==> config.mk <==
export PLATFORM = ihp-sg13g2
export DESIGN_NAME = lilme_cmd_seq
export DESIGN_NICKNAME = d
export VERILOG_FILES = /design/src/rtl/lilme_cmd_seq.sv
export SDC_FILE = /design/constraint.sdc
export NUM_CORES = 1
export LEC_CHECK = 0
export ABC_AREA = 1
export ABC_CLOCK_PERIOD_IN_PS = 3600
export BUFFER_PORTS_ARGS = -buffer_cell sg13g2_buf_2
export CAP_MARGIN = 15
export CELL_PAD_IN_SITES_DETAIL_PLACEMENT = 1
export CELL_PAD_IN_SITES_GLOBAL_PLACEMENT = 1
export CORE_MARGIN = 18
export CORE_UTILIZATION = 40
export CTS_CLUSTER_SIZE = 6
export DETAILED_ROUTE_END_ITERATION = 7
export PLACE_DENSITY_LB_ADDON = 0.15
export SLEW_MARGIN = 20
export SYNTH_ARGS = -nofsm -noshare
export SYNTH_HDL_FRONTEND = slang
export SYNTH_SLANG_ARGS = --single-unit
export TNS_END_PERCENT = 5
==> constraint.sdc <==
create_clock -name clk -period 3.6 [get_ports clk]
set_clock_uncertainty 0.1 [all_clocks]
set_input_delay 0.18 -clock clk [delete_from_list [all_inputs] [get_ports clk]]
set_output_delay 0.18 -clock clk [all_outputs]
set_load 0.01 [all_outputs]
==> src/rtl/lilme_cmd_seq.sv <==
// Host-side command sequencer for the LilME matrix engine: loads the base address,
// streams A and B from memory, issues MUL, then reads every result element back.
module lilme_cmd_seq #(
    parameter int dw      = 31,
    parameter int aw      = 31,
    parameter int row     = 4,
    parameter int col     = 4,
    parameter int TIMEOUT = 1024,
    parameter int RD_LAT  = 1
) (
    input  logic                          clk,
    input  logic                          reset,
    input  logic                          start,
    input  logic [aw:0]                   base_addr,
    output logic                          job_busy,
    output logic                          done,
    output logic                          error,
    output logic                          mem_rd_en,
    output logic [aw:0]                   mem_addr,
    input  logic                          mem_rd_valid,
    input  logic [dw:0]                   mem_rd_data,
    output logic [2:0]                    ME_opcode,
    output logic                          A_opcode,
    output logic                          B_opcode,
    output logic [aw:0]                   Address_out,
    output logic [dw:0]                   Data_in,
    input  logic                          Busy,
    input  logic [dw:0]                   result,
    output logic                          res_valid,
    output logic [$clog2(row*col)-1:0]    res_index,
    output logic [dw:0]                   res_data
);

    localparam int N  = row * col;
    localparam int IW = $clog2(N);
    localparam int AW = aw + 1;
    localparam int TW = $clog2(TIMEOUT + 1);
    localparam int LW = $clog2(RD_LAT + 1);

    localparam logic [2:0] OP_IDLE     = 3'b000;
    localparam logic [2:0] OP_LOAD_ADR = 3'b001;
    localparam logic [2:0] OP_LOAD_A   = 3'b010;
    localparam logic [2:0] OP_LOAD_B   = 3'b011;
    localparam logic [2:0] OP_MUL      = 3'b101;
    localparam logic [2:0] OP_READ     = 3'b111;

    typedef enum logic [3:0] {
        S_IDLE, S_LD_ADDR, S_FETCH_A, S_PUSH_A, S_FETCH_B, S_PUSH_B,
        S_MUL, S_WAIT, S_READ, S_DONE
    } state_t;

    state_t          state_q, state_d;
    logic [aw:0]     base_q, base_d;
    logic [IW-1:0]   idx_q, idx_d;
    logic [dw:0]     word_q, word_d;
    logic            mem_pend_q, mem_pend_d;
    logic [TW-1:0]   tmo_q, tmo_d;
    logic            rd_pend_q, rd_pend_d;
    logic [LW-1:0]   lat_q, lat_d;
    logic            error_q, error_d;
    logic            res_valid_q, res_valid_d;
    logic [IW-1:0]   res_index_q, res_index_d;
    logic [dw:0]     res_data_q, res_data_d;

    always_ff @(posedge clk or posedge reset) begin
        if (reset) begin
            state_q     <= S_IDLE;
            base_q      <= '0;
            idx_q       <= '0;
            word_q      <= '0;
            mem_pend_q  <= 1'b0;
            tmo_q       <= '0;
            rd_pend_q   <= 1'b0;
            lat_q       <= '0;
            error_q     <= 1'b0;
            res_valid_q <= 1'b0;
            res_index_q <= '0;
            res_data_q  <= '0;
        end else begin
            state_q     <= state_d;
            base_q      <= base_d;
            idx_q       <= idx_d;
            word_q      <= word_d;
            mem_pend_q  <= mem_pend_d;
            tmo_q       <= tmo_d;
            rd_pend_q   <= rd_pend_d;
            lat_q       <= lat_d;
            error_q     <= error_d;
            res_valid_q <= res_valid_d;
            res_index_q <= res_index_d;
            res_data_q  <= res_data_d;
        end
    end

    always_comb begin
        state_d     = state_q;
        base_d      = base_q;
        idx_d       = idx_q;
        word_d      = word_q;
        mem_pend_d  = mem_pend_q;
        tmo_d       = tmo_q;
        rd_pend_d   = rd_pend_q;
        lat_d       = lat_q;
        error_d     = error_q;
        res_valid_d = 1'b0;
        res_index_d = res_index_q;
        res_data_d  = res_data_q;
        ME_opcode   = OP_IDLE;
        A_opcode    = 1'b0;
        B_opcode    = 1'b0;
        mem_rd_en   = 1'b0;
        done        = 1'b0;

        case (state_q)
            S_IDLE: begin
                if (start) begin
                    base_d  = base_addr;
                    error_d = 1'b0;
                    idx_d   = '0;
                    state_d = S_LD_ADDR;
                end
            end
            S_LD_ADDR: begin
                if (!Busy) begin
                    ME_opcode = OP_LOAD_ADR;
                    idx_d     = '0;
                    state_d   = S_FETCH_A;
                end
            end
            S_FETCH_A, S_FETCH_B: begin
                // One request per word; valid is only honoured while a request is pending.
                if (!mem_pend_q) begin
                    mem_rd_en  = 1'b1;
                    mem_pend_d = 1'b1;
                end else if (mem_rd_valid) begin
                    word_d     = mem_rd_data;
                    mem_pend_d = 1'b0;
                    state_d    = (state_q == S_FETCH_A) ? S_PUSH_A : S_PUSH_B;
                end
            end
            S_PUSH_A: begin
                if (!Busy) begin
                    ME_opcode = OP_LOAD_A;
                    A_opcode  = 1'b1;
                    if (idx_q == IW'(N - 1)) begin
                        idx_d   = '0;
                        state_d = S_FETCH_B;
                    end else begin
                        idx_d   = idx_q + IW'(1);
                        state_d = S_FETCH_A;
                    end
                end
            end
            S_PUSH_B: begin
                if (!Busy) begin
                    ME_opcode = OP_LOAD_B;
                    B_opcode  = 1'b1;
                    if (idx_q == IW'(N - 1)) begin
                        idx_d   = '0;
                        state_d = S_MUL;
                    end else begin
                        idx_d   = idx_q + IW'(1);
                        state_d = S_FETCH_B;
                    end
                end
            end
            S_MUL: begin
                if (!Busy) begin
                    ME_opcode = OP_MUL;
                    tmo_d     = TW'(1);
                    state_d   = S_WAIT;
                end
            end
            S_WAIT: begin
                // tmo_q counts cycles since MUL; cycle 1 is skipped so the engine can raise Busy.
                tmo_d = tmo_q + TW'(1);
                if (tmo_q != TW'(1) && !Busy) begin
                    idx_d   = '0;
                    state_d = S_READ;
                end else if (tmo_q >= TW'(TIMEOUT - 1)) begin
                    error_d = 1'b1;
                    state_d = S_DONE;
                end
            end
            S_READ: begin
                if (!rd_pend_q) begin
                    ME_opcode = OP_READ;
                    rd_pend_d = 1'b1;
                    lat_d     = LW'(1);
                end else if (lat_q == LW'(RD_LAT)) begin
                    res_valid_d = 1'b1;
                    res_index_d = idx_q;
                    res_data_d  = result;
                    rd_pend_d   = 1'b0;
                    if (idx_q == IW'(N - 1)) begin
                        state_d = S_DONE;
                    end else begin
                        idx_d = idx_q + IW'(1);
                    end
                end else begin
                    lat_d = lat_q + LW'(1);
                end
            end
            S_DONE: begin
                done    = 1'b1;
                state_d = S_IDLE;
            end
            default: state_d = S_IDLE;
        endcase
    end

    assign job_busy    = (state_q != S_IDLE);
    assign error       = error_q;
    assign Address_out = base_q + AW'(idx_q);
    assign mem_addr    = base_q + AW'(idx_q) + ((state_q == S_FETCH_B) ? AW'(N) : '0);
    assign Data_in     = word_q;
    assign res_valid   = res_valid_q;
    assign res_index   = res_index_q;
    assign res_data    = res_data_q;

endmodule

==> results of run 1 <==
-- routing by layer --
metal	vias to the layer above	share of wire	wire (um)	track usage
Metal2	3065	0.57	19800	0.283
Metal1	3171	-	-	-
Metal3	152	0.40	13900	0.156
Metal4	3	0.028	961	0.00269
Metal5	-	0.00017	6	0
-- cells by family after synthesis --
logic type,Yosys count,share of synthesized area
buffers and inverters,91,0.0480
AND/OR/NAND/NOR,238,0.175
multiplexers,74,0.120
flip-flops,124,0.544
XOR/XNOR,40,0.0520
AO/OA/AOI/OAI,72,0.0605
-- worst max-delay path by stage --
stage	cells past startpoint	start	endpoint	slack, ps
2_1_floorplan	21	idx_q[0]$_DFFE_PP0P_	mem_addr[30]	490
3_3_place_gp	22	base_q[0]$_DFFE_PP0P_	mem_addr[30]	190
3_5_place_dp	29	base_q[0]$_DFFE_PP0P_	mem_addr[31]	-40
4_1_cts	29	idx_q[1]$_DFFE_PP0P_	mem_addr[31]	2
5_1_grt	36	idx_q[1]$_DFFE_PP0P_	mem_addr[9]	-790
6_report	36	base_q[0]$_DFFE_PP0P_	mem_addr[9]	-560
-- state kept, by name (all words and copies together) (netlist names), 4 cells and up --
| name | count |
|---|---|
| Data_in | 32 |
| base_q | 32 |
| res_data | 32 |
| tmo_q | 11 |
| idx_q | 4 |
| res_index | 4 |
| state_q | 4 |
-- cell usage after synthesis --
cell type  number
or2_1           1
o21ai_1        41
nand3b_1        1
buf_1          21
and2_1          1
xor2_1         12
nand4_1         8
nor2_1         63
a221oi_1        1
nor2b_1        16
nand3_1        24
a22oi_1         5
a21o_1          2
dfrbpq_1      124
nor3_2          5
nand2b_1        5
inv_1          69
inv_2           1
nor4_1          5
mux2_1         74
nor2_2          1
nand2_1        92
nor3_1         12
nand2_2         4
a21oi_1        23
xnor2_1        28
-- cell type report --
cell class	instances	area share
timing repair buffer	449	0.266
clock inverter	4	0.00126
clock buffer	49	0.0874
multi-input combinational	424	0.270
inverter	70	0.0223
sequential	124	0.353
-- power by group through the flow --
| stage | combinational, mW | clock (mW) | sequential (mW) |
|---|---|---|---|
| after floorplan | 0.918 | 0 | 2.63 |
| after global placement | 1.65 | 0 | 2.64 |
| after detailed placement | 1.68 | 0 | 2.64 |
| after CTS | 1.77 | 1.86 | 2.64 |
| after global routing | 2.08 | 1.94 | 2.69 |
| final | 1.91 | 1.85 | 2.65 |
-- critical path, delay by kind of cell, from the launching register on --
kind | cells | cell delay [ps]
buffers and inverters | 26 | 2400
AND/OR/NAND/NOR | 7 | 540
XOR/XNOR | 2 | 250
flip-flops | 1 | 190
AO/OA/AOI/OAI | 1 | 140
-- metrics by stage --
stage,power (mW),utilization,area (um2)
2_1_floorplan,3.55,-,11200
3_5_place_dp,4.33,0.499,13500
3_3_place_gp,4.29,0.499,13500
4_1_cts,6.27,0.621,16800
5_1_grt,6.71,0.636,17200
6_report,6.42,0.636,17200
-- repair_timing --
action / CTS / global route
hold endpoints to repair: 96 / 0
endpoints found under the setup margin: 10 / 14
hold buffers: 96 / 0
setup buffers: 21 / 48
pin swaps: 8 / 20
gates resized for setup: 12 / 18
==> flow_metrics.env, run 1 <==
export IMPL_seqPwrFrac=0.414
export IMPL_p_leak_nw=647
export IMPL_first_pass_iters=4
export IMPL_p_per_area_mw_per_mm2=373
export IMPL_hold_viol=0
export IMPL_final_cell_mix="buf_2 (251), dfrbpq_1 (121), buf_1 (102)"
export IMPL_synth_largest_area_cell="dfrbpq_1"
export IMPL_layout_cells_non_filler=1120
export IMPL_internal_power_mw=4.62
export IMPL_crit_path_top_delay_cell="dfrbpq_2"
export IMPL_failed_checks="fanout limit, setup timing"
export IMPL_required_ps=3320
export IMPL_drive_gt1_frac=0.302
export IMPL_ys_types=26
export IMPL_grt_pass1_vias=6656
export IMPL_seq_area_mm2=0.00608
export IMPL_multi_input_area_mm2=0.00464
export IMPL_power_frac_clock=0.289
export IMPL_fin_hold_ws_ps=30.4
export IMPL_track_usage=0.107
export IMPL_timing_fmax_ghz=0.240
export IMPL_htree_num_levels=5
export IMPL_nets=1219
export IMPL_crit_path_frequent_cell="buf_1"
export IMPL_r2r_end="Data_in[29]$_DFFE_PP0P_"
export IMPL_arrival_ps=3880
export IMPL_cts_root_buf="buf_8"
export IMPL_synth_seq_cells=124
export IMPL_drtAntennaViolNets=0
export IMPL_diodes=0
export IMPL_avgSynthCellArea_um2=17.5
export IMPL_yosys_warnings=1
export IMPL_period_minus_slack_ps=4160
export IMPL_cap_violations=0
export IMPL_switching_power_mw=1.80
export IMPL_avgViaCountPerCell=5.71
export IMPL_reg2reg_depth=9
export IMPL_rsz0062_at_grt="true"
export IMPL_synthesis_nets=740
export IMPL_tap_cells=0
export IMPL_r2r_start="state_q[2]$_DFFE_PP0P_"
export IMPL_hpwl_um=22700
export IMPL_wire_per_inst_um=31.0
export IMPL_remaining_drc_errors=0
export IMPL_outcome="complete, but fails checks"
export IMPL_tns_ps=-1150
export IMPL_finalMaxSlewViolations=0
export IMPL_path_class="register to output port"
export IMPL_vdd_drop_max_uv=4430
export IMPL_finalSetupViolations=5
export IMPL_core_rowCount=43
export IMPL_timing_slew_headroom=0.794
export IMPL_clkSlewWorstSetupHoldPaths_ps=20
export IMPL_period_share=1.16
export IMPL_drt_iter0_markers=329
export IMPL_synthCells=639
export IMPL_numCtsBuffers=49
export IMPL_critPathLaunchType="register"
export IMPL_syn2layout_area_growth_pct=54.3
export IMPL_critPathMaxStageDelay_ps=190
export IMPL_synth_top_cell_area_share=0.544
export IMPL_fp_dieW_um=203
export IMPL_ys_top_cells_by_area="dfrbpq_1 (54%), mux2_1 (12%), nand2_1 (6.0%), nor2_1 (4.1%), xnor2_1 (3.6%)"
export IMPL_power_frac_comb=0.298
export IMPL_clockBufferDepth=3
export IMPL_path_max_fanout=4
export IMPL_place_port_buffers=242
export IMPL_synth_area_mm2=0.0112
export IMPL_initial_core_util=0.412
export IMPL_design_core_area_mm2=0.0271
export IMPL_grt_ovfl_total=0
export IMPL_worst_setup_path_end_kind="output port"
export IMPL_ys_seq_area_frac=0.544
export IMPL_clock_sinks=124
export IMPL_die_height_um=203
export IMPL_preCtsSetupSlack_ps=-44.5
export IMPL_grt_max_degree=17
export IMPL_grt_pass1_wl_um=49900
export IMPL_io_pins=243
export IMPL_place_congestion=0.597
export IMPL_dieArea_mm2=0.0412
export IMPL_drv_fanout=1
export IMPL_p_sw_frac=0.280
export IMPL_wirelength_um=34700
export IMPL_grt_antenna_before_repair=0
export IMPL_tightest_slew_ps=518
export IMPL_fill_cells=1734
export IMPL_clock_latency_ps=360
export IMPL_final_common_cell="buf_2"
export IMPL_min_path_type="input port to async pin"
export IMPL_dp_cells=902
export IMPL_ff2ff_setup_slack_ps=1550
export IMPL_worst_slack_ps=-562
export IMPL_vias=6391
export IMPL_cts_tree="done"
Power figures use the tool's default switching activity.
==> run 2, diff against run 1 <==
--- a/config.mk
+++ b/config.mk
@@ -16,6 +16,8 @@
 export CTS_CLUSTER_SIZE = 6
 export DETAILED_ROUTE_END_ITERATION = 7
 export PLACE_DENSITY_LB_ADDON = 0.15
+export SETUP_SLACK_MARGIN = 0.02
+export SKIP_LAST_GASP = 1
 export SLEW_MARGIN = 20
 export SYNTH_ARGS = -nofsm -noshare
 export SYNTH_HDL_FRONTEND = slang
==> run 2 against run 1 <==
  * Via count up 1.4%
  * The run still ends with fanout limit, setup timing unresolved
  * Highest routed layer is now Metal4
  * Final cell count up 0.63%
  * Fmax up 12%
  * Die area unchanged
  * Total power down 0.39%
==> flow_metrics.env, run 2 (synthesis gave the netlist of run 1 again) <==
export IMPL_wire_per_inst_um=31.1
export IMPL_clock_latency_ps=370
export IMPL_place_port_buffers=242
export IMPL_critPathMaxStageDelay_ps=190
export IMPL_clockBufferDepth=3
export IMPL_internal_power_mw=4.61
export IMPL_clock_sinks=124
export IMPL_seqPwrFrac=0.415
export IMPL_cts_tree="done"
export IMPL_required_ps=3320
export IMPL_p_sw_frac=0.279
export IMPL_fin_total_pwr_mw=6.39
export IMPL_metal3_length_um=14100
export IMPL_diodes=0
export IMPL_grt_pass1_vias=6656
export IMPL_worst_slack_ps=-111
export IMPL_critPathLaunchType="register"
export IMPL_drv_fanout=1
export IMPL_place_congestion=0.597
export IMPL_crit_path_frequent_cell="nor2_2"
export IMPL_multi_input_area_mm2=0.00467
export IMPL_p_per_area_mw_per_mm2=370
export IMPL_cap_violations=0
export IMPL_worst_setup_path_end_kind="output port"
export IMPL_design_core_area_mm2=0.0271
export IMPL_finalSetupViolations=3
export IMPL_path_max_fanout=3
export IMPL_grt_antenna_before_repair=0
export IMPL_grt_ovfl_total=0
export IMPL_period_minus_slack_ps=3710
export IMPL_crit_path_top_delay_cell="dfrbpq_2"
export IMPL_drive_gt1_frac=0.308
export IMPL_outcome="complete, but fails checks"
export IMPL_avgViaCountPerCell=5.75
export IMPL_syn2layout_area_growth_pct=55.0
export IMPL_crit_buf_inv=4
export IMPL_crit_family="simple AND/OR/NAND/NOR gates"
export IMPL_period_share=1.03
export IMPL_tightest_slew_ps=510
export IMPL_finalMaxSlewViolations=0
export IMPL_hpwl_um=22700
export IMPL_seq_area_mm2=0.00608
export IMPL_nets=1226
export IMPL_arrival_ps=3430
export IMPL_track_usage=0.106
export IMPL_first_pass_iters=4
export IMPL_fp_dieW_um=203
export IMPL_vias=6478
export IMPL_timing_fmax_ghz=0.269
export IMPL_io_pins=243
export IMPL_min_path_type="input port to async pin"
export IMPL_die_height_um=203
export IMPL_power_frac_comb=0.294
export IMPL_htree_num_levels=5
export IMPL_cts_root_buf="buf_8"
export IMPL_drt_iter0_markers=335
export IMPL_final_cell_mix="buf_2 (251), dfrbpq_1 (120), buf_1 (109)"
export IMPL_path_class="register to output port"
export IMPL_p_leak_nw=643
export IMPL_tns_ps=-209
export IMPL_vdd_drop_max_uv=5660
export IMPL_rsz0062_at_grt="true"
export IMPL_remaining_drc_errors=0
export IMPL_initial_core_util=0.412
export IMPL_grt_pass1_wl_um=49800
export IMPL_fill_cells=1717
export IMPL_dieArea_mm2=0.0412
export IMPL_tap_cells=0
export IMPL_utilization=0.639
export IMPL_drtAntennaViolNets=0
export IMPL_grt_max_degree=17
export IMPL_wirelength_um=35000
export IMPL_final_common_cell="buf_2"
export IMPL_hold_viol=0
export IMPL_route_metal4_wl_um=968
export IMPL_power_frac_clock=0.290
export IMPL_timing_slew_headroom=0.796
export IMPL_clkSlewWorstSetupHoldPaths_ps=20
export IMPL_failed_checks="fanout limit, setup timing"
export IMPL_metal2_length_um=20000
export IMPL_numCtsBuffers=49
export IMPL_switching_power_mw=1.78
export IMPL_core_rowCount=43
run 2: changes by cell type in the layout (fill, tap and decap cells not counted), sizes merged:
cell	change
buf	+7
run 2: stage by stage:
step	cell area, um2	worst slack, ps	instances	hold slack, ps
after floorplan	11200	495	639	163
after global placement	13500	194	902	177
after detailed placement	13500	-44.5	902	190
after CTS	16800	32.4	1075	0.711
after global routing	17300	-426	1127	22.6
final	17300	-111	1127	31.4
run 2: final cells by class:
cell class / instances / share of cell area
clock buffers: 49 / 0.0870
clock inverters: 4 / 0.00126
repair buffers: 456 / 0.268
flip-flops and latches: 124 / 0.352
inverters: 70 / 0.0223
multi-input cells: 424 / 0.270
run 2: power groups by stage:
stage	clock network [mW]	logic [mW]	registers (mW)
2_1_floorplan	0	0.918	2.63
4_1_cts	1.86	1.78	2.64
3_5_place_dp	0	1.68	2.64
3_3_place_gp	0	1.65	2.64
5_1_grt	1.94	2.04	2.69
6_report	1.86	1.88	2.65
run 2: worst paths after layout:
| kind | startpoint | end | slack [ps] | depth (start not counted) |
|---|---|---|---|---|
| worst max register to register | state_q[2]$_DFFE_PP0P_ | res_index[0]$_DFFE_PP0P_ | 1520 | 12 |
| min in group clk | mem_rd_valid | mem_pend_q$_DFFE_PP0P_ | 50 | 4 |
| worst min-delay path | reset | Data_in[9]$_DFFE_PP0P_ | 30 | 2 |
| max in group asynchronous | reset | res_data[26]$_DFFE_PP0P_ | 2320 | 6 |
| worst max-delay path | idx_q[0]$_DFFE_PP0P_ | mem_addr[31] | -110 | 29 |
| worst min register to register | lat_q$_DFFE_PP0P_ | lat_q$_DFFE_PP0P_ | 200 | 1 |
run 2: per-layer routing:
metal,part of all wire,vias up,GRT usage
Metal1,-,3177,-
Metal2,0.57,3132,0.282
Metal3,0.40,169,0.156
Metal4,0.028,0,0.00269
Metal5,0,-,0
run 2: repair_timing:
| item | 4_1_cts | 5_1_grt |
|---|---|---|
| hold buffers | 96 | 0 |
| setup endpoints to repair | 10 | 13 |
| endpoints found under the hold margin | 96 | 0 |
| pin swaps | 9 | 31 |
| setup buffers | 24 | 53 |
| resized for setup | 14 | 24 |
